### src/rtl/mem_port_arbiter.sv
// mem_port_arbiter
//   Shares one synchronous-read memory port between instruction fetch,
//   data load and data store for the LC-3 pipeline.
//   Fixed priority store > load > fetch. While locked (indirect load in
//   progress) only the load side may be granted.
//   Optional fetch anti-starvation override, enabled by defining
//   MEM_ARB_STARVE_EN: after STARVE_LIMIT consecutive denied fetch cycles
//   fetch is promoted above store and load (only while UNLOCKED).
//
// Ports
//   clk, rst_n                 clock (rising edge), async active-low reset
//   f_req/f_addr               fetch request and address
//   f_gnt/f_rvalid/f_rdata     fetch grant, read valid, read data
//   l_req/l_addr/l_lock        load request, address, keep-port-after-grant
//   l_gnt/l_rvalid/l_rdata     load grant, read valid, read data
//   s_req/s_addr/s_wdata       store request, address, data
//   s_gnt                      store grant
//   mem_en/mem_we              memory access / write enable
//   mem_addr/mem_wdata         memory address / write data
//   mem_rdata                  memory read data (one cycle after a read)

module mem_port_arbiter #(
  parameter int unsigned AW           = 16,
  parameter int unsigned DW           = 16,
  parameter int unsigned STARVE_LIMIT = 4
) (
  input  logic          clk,
  input  logic          rst_n,
  input  logic          f_req,
  input  logic [AW-1:0] f_addr,
  output logic          f_gnt,
  output logic          f_rvalid,
  output logic [DW-1:0] f_rdata,
  input  logic          l_req,
  input  logic [AW-1:0] l_addr,
  input  logic          l_lock,
  output logic          l_gnt,
  output logic          l_rvalid,
  output logic [DW-1:0] l_rdata,
  input  logic          s_req,
  input  logic [AW-1:0] s_addr,
  input  logic [DW-1:0] s_wdata,
  output logic          s_gnt,
  output logic          mem_en,
  output logic          mem_we,
  output logic [AW-1:0] mem_addr,
  output logic [DW-1:0] mem_wdata,
  input  logic [DW-1:0] mem_rdata
);

  typedef enum logic {
    UNLOCKED = 1'b0,
    LOCKED   = 1'b1
  } state_t;

  state_t state;
  logic   override;

`ifdef MEM_ARB_STARVE_EN
  localparam logic [3:0] LIMIT = 4'(STARVE_LIMIT);

  logic [3:0] starve_cnt;

  always_ff @(posedge clk or negedge rst_n) begin
    if (!rst_n) begin
      starve_cnt <= '0;
    end else if (!f_req || f_gnt) begin
      starve_cnt <= '0;
    end else if (starve_cnt != LIMIT) begin
      starve_cnt <= starve_cnt + 4'd1;
    end
  end

  assign override = (starve_cnt == LIMIT) && (state == UNLOCKED);
`else
  logic unused_starve_cfg;
  assign unused_starve_cfg = ^(4'(STARVE_LIMIT));
  assign override = 1'b0;
`endif

  // Grants are combinational so a winning request is served the same cycle;
  // gating with rst_n keeps the port quiet while reset is asserted.
  always_comb begin
    f_gnt = 1'b0;
    l_gnt = 1'b0;
    s_gnt = 1'b0;
    if (rst_n) begin
      if (state == LOCKED) begin
        l_gnt = l_req;
      end else if (override && f_req) begin
        f_gnt = 1'b1;
      end else if (s_req) begin
        s_gnt = 1'b1;
      end else if (l_req) begin
        l_gnt = 1'b1;
      end else if (f_req) begin
        f_gnt = 1'b1;
      end
    end
  end

  always_comb begin
    mem_addr  = '0;
    mem_wdata = '0;
    if (s_gnt) begin
      mem_addr  = s_addr;
      mem_wdata = s_wdata;
    end else if (l_gnt) begin
      mem_addr = l_addr;
    end else if (f_gnt) begin
      mem_addr = f_addr;
    end
  end

  assign mem_en = f_gnt | l_gnt | s_gnt;
  assign mem_we = s_gnt;

  // Lock FSM plus the registered read-owner tags.
  always_ff @(posedge clk or negedge rst_n) begin
    if (!rst_n) begin
      state    <= UNLOCKED;
      f_rvalid <= 1'b0;
      l_rvalid <= 1'b0;
    end else begin
      f_rvalid <= f_gnt;
      l_rvalid <= l_gnt;
      case (state)
        UNLOCKED: if (l_gnt && l_lock)  state <= LOCKED;
        LOCKED:   if (l_gnt && !l_lock) state <= UNLOCKED;
        default:  state <= UNLOCKED;
      endcase
    end
  end

  assign f_rdata = f_rvalid ? mem_rdata : '0;
  assign l_rdata = l_rvalid ? mem_rdata : '0;

endmodule

### config.mk
export PLATFORM = asap7
export DESIGN_NAME = mem_port_arbiter
export DESIGN_NICKNAME = d
export VERILOG_FILES = /design/src/rtl/mem_port_arbiter.sv
export SDC_FILE = /design/constraint.sdc
export NUM_CORES = 1
export LEC_CHECK = 0
export ABC_AREA = 1
export BUFFER_PORTS_ARGS = -buffer_cell BUFx4_ASAP7_75t_R
export CAP_MARGIN = 30
export CORE_MARGIN = 1
export CORE_UTILIZATION = 35
export CORNER = BC
export CTS_CLUSTER_DIAMETER = 40
export DETAILED_ROUTE_END_ITERATION = 12
export GPL_ROUTABILITY_DRIVEN = 0
export PLACE_DENSITY = 0.79
export REMOVE_ABC_BUFFERS = 1
export SLEW_MARGIN = 20
export SYNTH_ARGS = -nofsm -noshare
export SYNTH_HDL_FRONTEND = slang
export SYNTH_SLANG_ARGS = --single-unit
### constraint.sdc
# times in ps, capacitances in fF
create_clock -name clk -period 130 [get_ports clk]
set_input_delay 6.5 -clock clk [delete_from_list [all_inputs] [get_ports clk]]
set_output_delay 6.5 -clock clk [all_outputs]
set_load 1 [all_outputs]
## Word-level counts from Yosys, hierarchy flattened

Cells that the tools add are included.

- Register bits: 3
- Input bits: 86
- Output and inout port bits: 71
- Word-level logic and storage cells: 30

- Mux-type cells: 21
- Bitwise gates (word level): 3
- Reduce and logical (&&, ||, !) cells: 3

Operator list:

| kind | count |
|---|---|
| 16-bit two-way mux | 6 |
| 1-bit two-way mux | 14 |
| 1-bit logical AND | 2 |
| 1-bit bitwise OR | 2 |
| 1-bit case mux with 2 select lines | 1 |
| 1-bit logical NOT | 1 |
| 1-bit NOT | 1 |

## Longest topological paths before layout

Gate-level depths: netlist (run 1).

- Depth in word-level cells: 8
- Depth in mapped cells: 6
- Mapped depth without buffers: 4

## Worst setup path before layout (run 1)

OpenSTA, ideal clock, no wires.

- Path kind: register to output
- Start: register state
- End: output port s_gnt
- Arrival time: 140.3 ps
- Slack: -16.8 ps
- Cell stages (with the launch flop): 7
- Path buffers: 3
- Cell sequence: DFFASRHQNx1 BUFx3 AND2x4 BUFx3 NAND2x1 INVx1 BUFx2

- Longest elaborated chain between the ends: 2

RTL lines:

| element | line | RTL |
|---|---|---|
| from (decl) | 56 | `state_t state;` |
| from (signal assigned) | 121 | `state <= UNLOCKED;` |
| from (signal assigned) | 128 | `UNLOCKED: if (l_gnt && l_lock) state <= LOCKED;` |
| from (signal assigned) | 129 | `LOCKED: if (l_gnt && !l_lock) state <= UNLOCKED;` |
| 1-bit two-way mux | 88 | `if (state == LOCKED) begin` |
| 1-bit two-way mux | 87 | `if (rst_n) begin` |
| to (decl) | 43 | `output logic s_gnt,` |

No other way between the ends.

## Final worst setup path (run 1)

- Start: register state
- End: output port mem_addr[11]

- Longest elaborated chain between the ends: 5
- Elaborated cells on any way between the ends: 9

RTL lines:

| element | line | RTL |
|---|---|---|
| 1-bit two-way mux | 88 |  |
| 1-bit two-way mux | 87 |  |
| 16-bit two-way mux | 110 | `end else if (f_gnt) begin` |
| 16-bit two-way mux | 108 | `end else if (l_gnt) begin` |
| 16-bit two-way mux (*) | 105 | `if (s_gnt) begin` |
| to (decl) | 46 | `output logic [AW-1:0] mem_addr,` |

Every way passes the cells marked *; elsewhere a longest branch is shown, timed or not.

==> results of run 1 <==
## synthesized netlist by cell type
| master | number | area share, % |
|---|---|---|
| AND2x2 | 1 | 0.44 |
| NOR3x2 | 1 | 1.5 |
| INVx1 | 39 | 8.5 |
| AO21x1 | 1 | 0.44 |
| DFFASRHQNx1 | 3 | 5.7 |
| INVx3 | 1 | 0.36 |
| NOR2x1 | 48 | 21 |
| NAND2x1 | 18 | 7.9 |
| BUFx6f | 3 | 2.2 |
| OAI21x1 | 1 | 0.58 |
| NAND2x2 | 1 | 0.73 |
| NAND3x1 | 17 | 14 |
| AND2x4 | 1 | 0.73 |
| AND3x1 | 16 | 7.0 |
| BUFx3 | 4 | 1.7 |
| TIEHIx1 | 1 | 0.22 |
| NOR3x1 | 16 | 13 |
| BUFx2 | 11 | 4.0 |
| BUFx12f | 1 | 1.3 |
| AOI21x1 | 1 | 0.58 |
| BUFx4f | 1 | 0.58 |
| AND4x1 | 16 | 8.2 |
## kinds of logic (layout without fill, tap and decap cells)
| group | after synthesis | count (layout) | synth area share, % |
|---|---|---|---|
| and+or+nand+nor | 135 | 135 | 73.8 |
| buffers and inverters | 60 | 231 | 18.7 |
| AOI/OAI and AO/OA | 3 | 3 | 1.60 |
| DFF | 3 | 3 | 5.68 |
| other | 1 | 3 | 0.218 |
## layout make-up
cell class	instances	area, um2
fill	319	14.7
inverter	40	1.79
tie	3	0.131
sequential	3	1.14
clock buffer	4	0.292
multi-input combinational	138	15.5
tap	54	1.57
timing repair buffer	187	19.6
## where the power goes
group          internal (mW)  switching [mW]  leakage, nW
combinational          0.227           0.163         26.2
sequential            0.0270         0.00416        0.321
clock                 0.0401          0.0177        0.174
total                  0.295           0.185         26.7
## repair_timing
action,in CTS,in global routing
setup buffers,2,1
pin swaps,2,7
hold buffers,2,0
gates resized for setup,6,19
endpoints found under the hold margin,3,0
gates cloned,0,2
setup endpoints to repair,38,66
## placed cells by master, fill, tap and decap left out, drive strengths merged
cell type,instances
NAND3,17
AOI21,1
TIEHI,3
NOR2,48
BUF,191
DFFASRHQN,3
NAND2,19
AND2,2
AND3,16
OAI21,1
NOR3,17
INV,40
AO21,1
AND4,16
## per-layer routing
layer | track usage (%) | vias to the layer above | part of all wire (%)
M1 | - | 970 | -
M5 | 2.50 | 0 | 4.5
M3 | 16.7 | 191 | 40
M2 | 19.3 | 1145 | 35
M7 | 0 | - | 0
M4 | 7.58 | 41 | 20
M6 | 0 | 0 | 0
## worst max path at each step
stage / startpoint / endpoint / slack [ps]
after floorplan: state / f_rvalid / -47
after global placement: state / mem_addr[11] / -18
after detailed placement: state / mem_addr[3] / -23
after CTS: state / mem_addr[7] / -51
after global routing: state / mem_addr[4] / -54
final: state / mem_addr[11] / -49
## sequential cells by signal, indices dropped and copies added (netlist names)
| register | count |
|---|---|
| f_rvalid | 1 |
| l_rvalid | 1 |
| state | 1 |
## stage by stage
| stage | instances | area (um2) |
|---|---|---|
| finish | 429 | 40.0 |
| global route | 429 | 40.0 |
| CTS | 426 | 39.2 |
| detailed placement | 418 | 38.3 |
| global placement | 418 | 38.3 |
| floorplan | 184 | 18.1 |
==> run metrics, run 1 <==
status=finished with violations; failing checks=negative setup slack; Slew @ Worst Pin=40.8 ps; Clock Tree Buf Depth=2; worst path cell trace=AND2x4 -> BUFx12f -> NOR3x1 -> NOR2x1 -> NAND2x1 -> BUFx4; Leakage=26.7 nW; CTS H-Tree Depth=1; critical path class=reg2out; Worst Path Arrival=172 ps; Worst VDD drop=3.13 mV; pin count of the biggest net entering global routing=18; router iterations before antenna repair=2; fin worst setup slack=-48.9 ps; final hold violation count=0; sequential fraction of the synthesis area=5.68%; chip height=9.56 um; R2R Setup Slk=-18 ps; Tmin final=179 ps; RSZ-0062 raised after global routing=true; GRT Total Usage=9.39%; share of layout cells above drive strength 1=53.9%; Port Buf Inserts=156; Clock Sinks=3; Peak Freq=5590 MHz; vias in the first global route=2276; YS warnings=1; PwrDens=12000 mW/mm2; root buffer cell=BUFx2; CP max stage delay=54 ps; Core Area=54.7 um2; FF+latch count, synth=3; Worst Skew=0.912 ps; CTS clk-pin slew, worst paths=7 ps; dpl hpwl=646 um; max cap viols=0; TNS Setup=-1680 ps; Iter 0 DRT Violations=50; wirelength, routed=736 um; element type at the critical path end=primary output; WP buf/inv=2; Reg-to-Reg End=f_rvalid; DR vias=2347; Hold WC Path Type=in2async; reg2reg start=state; wire length on M2=258 um; Util after Layout=73.1%; CTS tree=done; Final ANT Viol Nets=0; slowest library cell on the worst path=DFFASRHQNx1; delay-heaviest family, CP=simple AND/OR/NAND/NOR gates; Area Growth Syn to Fin=99.8%; Syn Area/Cell=0.0991 um2; WL/cell=1.72 um; Mapped Cells=202; die area=91.4 um2; critical path peak fanout=8; Overall Power=0.480 mW; Data required, critical path=124 ps; Vias/cell=5.47; final count of pins violating max slew=0; Die W=9.56 um; final setup fails=41; M4 WL=147 um; DR DRC count=0; Min Hold Slack=4.00 ps; Slew Limit Headroom=87.2%; # diodes=0; DR WL M3=296 um; Rows=27; pre-CTS WS=-22.6 ps; GRT overflow=0; Num CTS Buffers=3; worst skew pair latency=25 ps; Mapped Area=20.0 um2; Distinct cells, synth=22; R2R cell count=5; CP Depth=6; CP startpoint kind=register; global-route wire length before repair=1100 um; fin crit share=138%; Starting Density=36.6%; I/O pin count=157; nets@finish=462
(Power assumes the default switching activity.)
==> run 2: changes to the inputs <==
Settings changed: ABC_AREA 1 to unset, CORE_UTILIZATION 35 to 25.
==> run metrics, run 2 <==
Distinct cells, synth=17 (-23%); Area Growth Syn to Fin=251%; wirelength, routed=750 um (+1.9%); pre-CTS WS=-20.6 ps (+1.94 ps); PwrDens=12500 mW/mm2 (+4.1%); largest cells by area after synthesis=AND2x2, AO222x2, DFFASRHQNx1, BUFx2, BUFx12f; # diodes=0 (unchanged); Final ANT Viol Nets=0 (unchanged); Hold WC Path Type=in2reg; post-route cell area=35.5 um2 (-11%); Rows=23 (-15%); WL/cell=2.38 um (+39%); CTS tree=done; TNS Setup=-1351 ps (+328 ps); FF+latch count, synth=3 (unchanged); Starting Density=25.8% (-11 points); element type at the critical path end=primary output; Tmin final=173 ps (-6.13 ps); Slew Limit Headroom=90.3% (+3.1 points); fin worst setup slack=-42.7 ps (+6.13 ps); vias in the first global route=1934 (-15%); global-route wire length before repair=971 um (-12%); nets@finish=356 (-23%); share of layout cells above drive strength 1=95.9% (+42 points); DR vias=1826 (-22%); pin count of the biggest net entering global routing=20 (+2); Most used DFF post-synth=DFFASRHQNx1; fin crit share=133% (-4.7 points); Slew @ Worst Pin=31.0 ps (-9.83 ps); Port Buf Inserts=156 (unchanged); critical path peak fanout=12 (+4); DR DRC count=0 (unchanged); Worst VDD drop=3.48 mV (+11%); Iter 0 DRT Violations=47 (-6.0%); I/O pin count=157 (unchanged); YS warnings=1 (unchanged); Clock Tree Buf Depth=2 (unchanged); Vias/cell=5.80 (+6.0%); FILL cells=122 (-62%); Largest regs=f_rvalid x1, l_rvalid x1, state x1; GRT overflow=0 (unchanged); Worst Skew=1.06 ps (+0.147 ps); Data required, critical path=124 ps (about the same); wire length on M2=232 um (-10%); Syn Area/Cell=0.115 um2 (+16%); CTS H-Tree Depth=1 (unchanged); final count of pins violating max slew=0 (unchanged); critical path class=reg2out; CTS clk-pin slew, worst paths=8 ps (about the same); commonest non-fill, non-tap cell in the layout=BUFx4; Clock Sinks=3 (unchanged); final hold violation count=0 (unchanged); top cells by count, synth=AND2x2, AO222x2, BUFx2; CP startpoint kind=register; Worst Path Arrival=166 ps (-6 ps); DR WL M3=298 um (+0.68%); final setup fails=49 (+20%); dpl hpwl=519 um (-20%); Mapped Area=10.1 um2 (-49%); Synth top area share=41.4% (+20 points); Core Area=39.2 um2 (-28%); Die W=8.37 um (-13%); status=finished with violations; most frequent cells in the layout=BUFx4, BUFx6f, AND2x4, AO222x2, BUFx4f; root buffer cell=BUFx2; sequential fraction of the synthesis area=11.2% (+5.5 points); Peak Freq=5790 MHz (+3.6%); chip height=8.37 um (-13%); GRT Total Usage=11.5% (+2.1 points); Leakage=32.2 nW (+21%); worst skew pair latency=25 ps (about the same); max cap viols=0 (unchanged); router iterations before antenna repair=2 (unchanged); RSZ-0062 raised after global routing=true; count leader, synth=AND2x2; Placed Instance Area=27.8 um2 (-27%); M4 WL=179 um (+22%); Num CTS Buffers=3 (unchanged); failing checks=negative setup slack; Mapped Cells=88 (-56%); die area=70.0 um2 (-23%); Synth async-reset ratio=100% (unchanged); most area-hungry cell type in the Yosys netlist=AND2x2
-- run 2: per-stage QoR --
| step | util, % | instances | hold slack [ps] | total power, mW |
|---|---|---|---|---|
| 2_1_floorplan | - | 81 | -10.4 | 0.103 |
| 3_3_place_gp | 70.9 | 295 | 19.0 | 0.291 |
| 3_5_place_dp | 70.9 | 295 | 19.2 | 0.292 |
| 4_1_cts | 80.0 | 308 | 1.95 | 0.401 |
| 5_1_grt | 90.5 | 315 | 1.16 | 0.457 |
| 6_report | 90.5 | 315 | 1.96 | 0.443 |
-- run 2: path summary, 6_finish.rpt --
check,startpoint,end,slack [ps],cells past startpoint
max,state,mem_addr[10],-43,5
max reg2reg,state,l_rvalid,16,3
min reg2reg,state,state,66,3
max in group asynchronous,rst_n,f_rvalid,112,3
min in group asynchronous,rst_n,l_rvalid,4,3
min,l_lock,state,2,2
-- run 2: critical path, stage by stage, from the launching register on --
cell and delay (ps):
DFFASRHQNx1 49, BUFx3 17, AOI21x1 9, BUFx6f 17
AO222x2 32, BUFx6f 13
-- run 2: per-layer routing --
layer | up-vias | part of all wire, % | global-route usage, %
M5 | 0 | 5.2 | 3.68
M2 | 901 | 31 | 18.2
M1 | 680 | - | -
M6 | 0 | 0 | 0
M3 | 199 | 40 | 19.8
M7 | - | 0 | 0
M4 | 46 | 24 | 16.1
-- run 2: cells by family (layout without fill, tap and decap cells) --
group | after synthesis | in the layout | share of synthesized area [%]
other | 1 | 3 | 0.432
AND/OR/NAND/NOR | 53 | 53 | 46.6
flip-flops | 3 | 3 | 11.2
buffers and inverters | 12 | 191 | 10.8
AO/OA/AOI/OAI | 19 | 19 | 30.9
-- run 2: cell type report --
| type | count | area, um2 | area share (%) |
|---|---|---|---|
| Multi-Input combinational cell | 72 | 10.3 | 29.0 |
| Timing Repair Buffer | 184 | 22.1 | 62.4 |
| Tie cell | 3 | 0.131 | 0.369 |
| Sequential cell | 3 | 1.14 | 3.20 |
| Clock buffer | 4 | 0.292 | 0.821 |
| Inverter | 3 | 0.160 | 0.452 |
| Tap cell | 46 | 1.34 | 3.78 |
-- run 2: report_power, final --
| part | switching [mW] | internal (mW) | total, mW |
|---|---|---|---|
| clock | 0.0186 | 0.0401 | 0.0587 |
| sequential | 0.00296 | 0.0282 | 0.0311 |
| combinational | 0.104 | 0.250 | 0.354 |
-- run 2: what timing repair did --
| item | 4_1_cts | 5_1_grt |
|---|---|---|
| gates resized for setup | 93 | 110 |
| cloned | 4 | 3 |
| setup buffers | 4 | 6 |
| pin swaps | 14 | 21 |
| endpoints found under the hold margin | 3 | 0 |
| endpoints found under the setup margin | 53 | 69 |
| hold buffers | 1 | 0 |
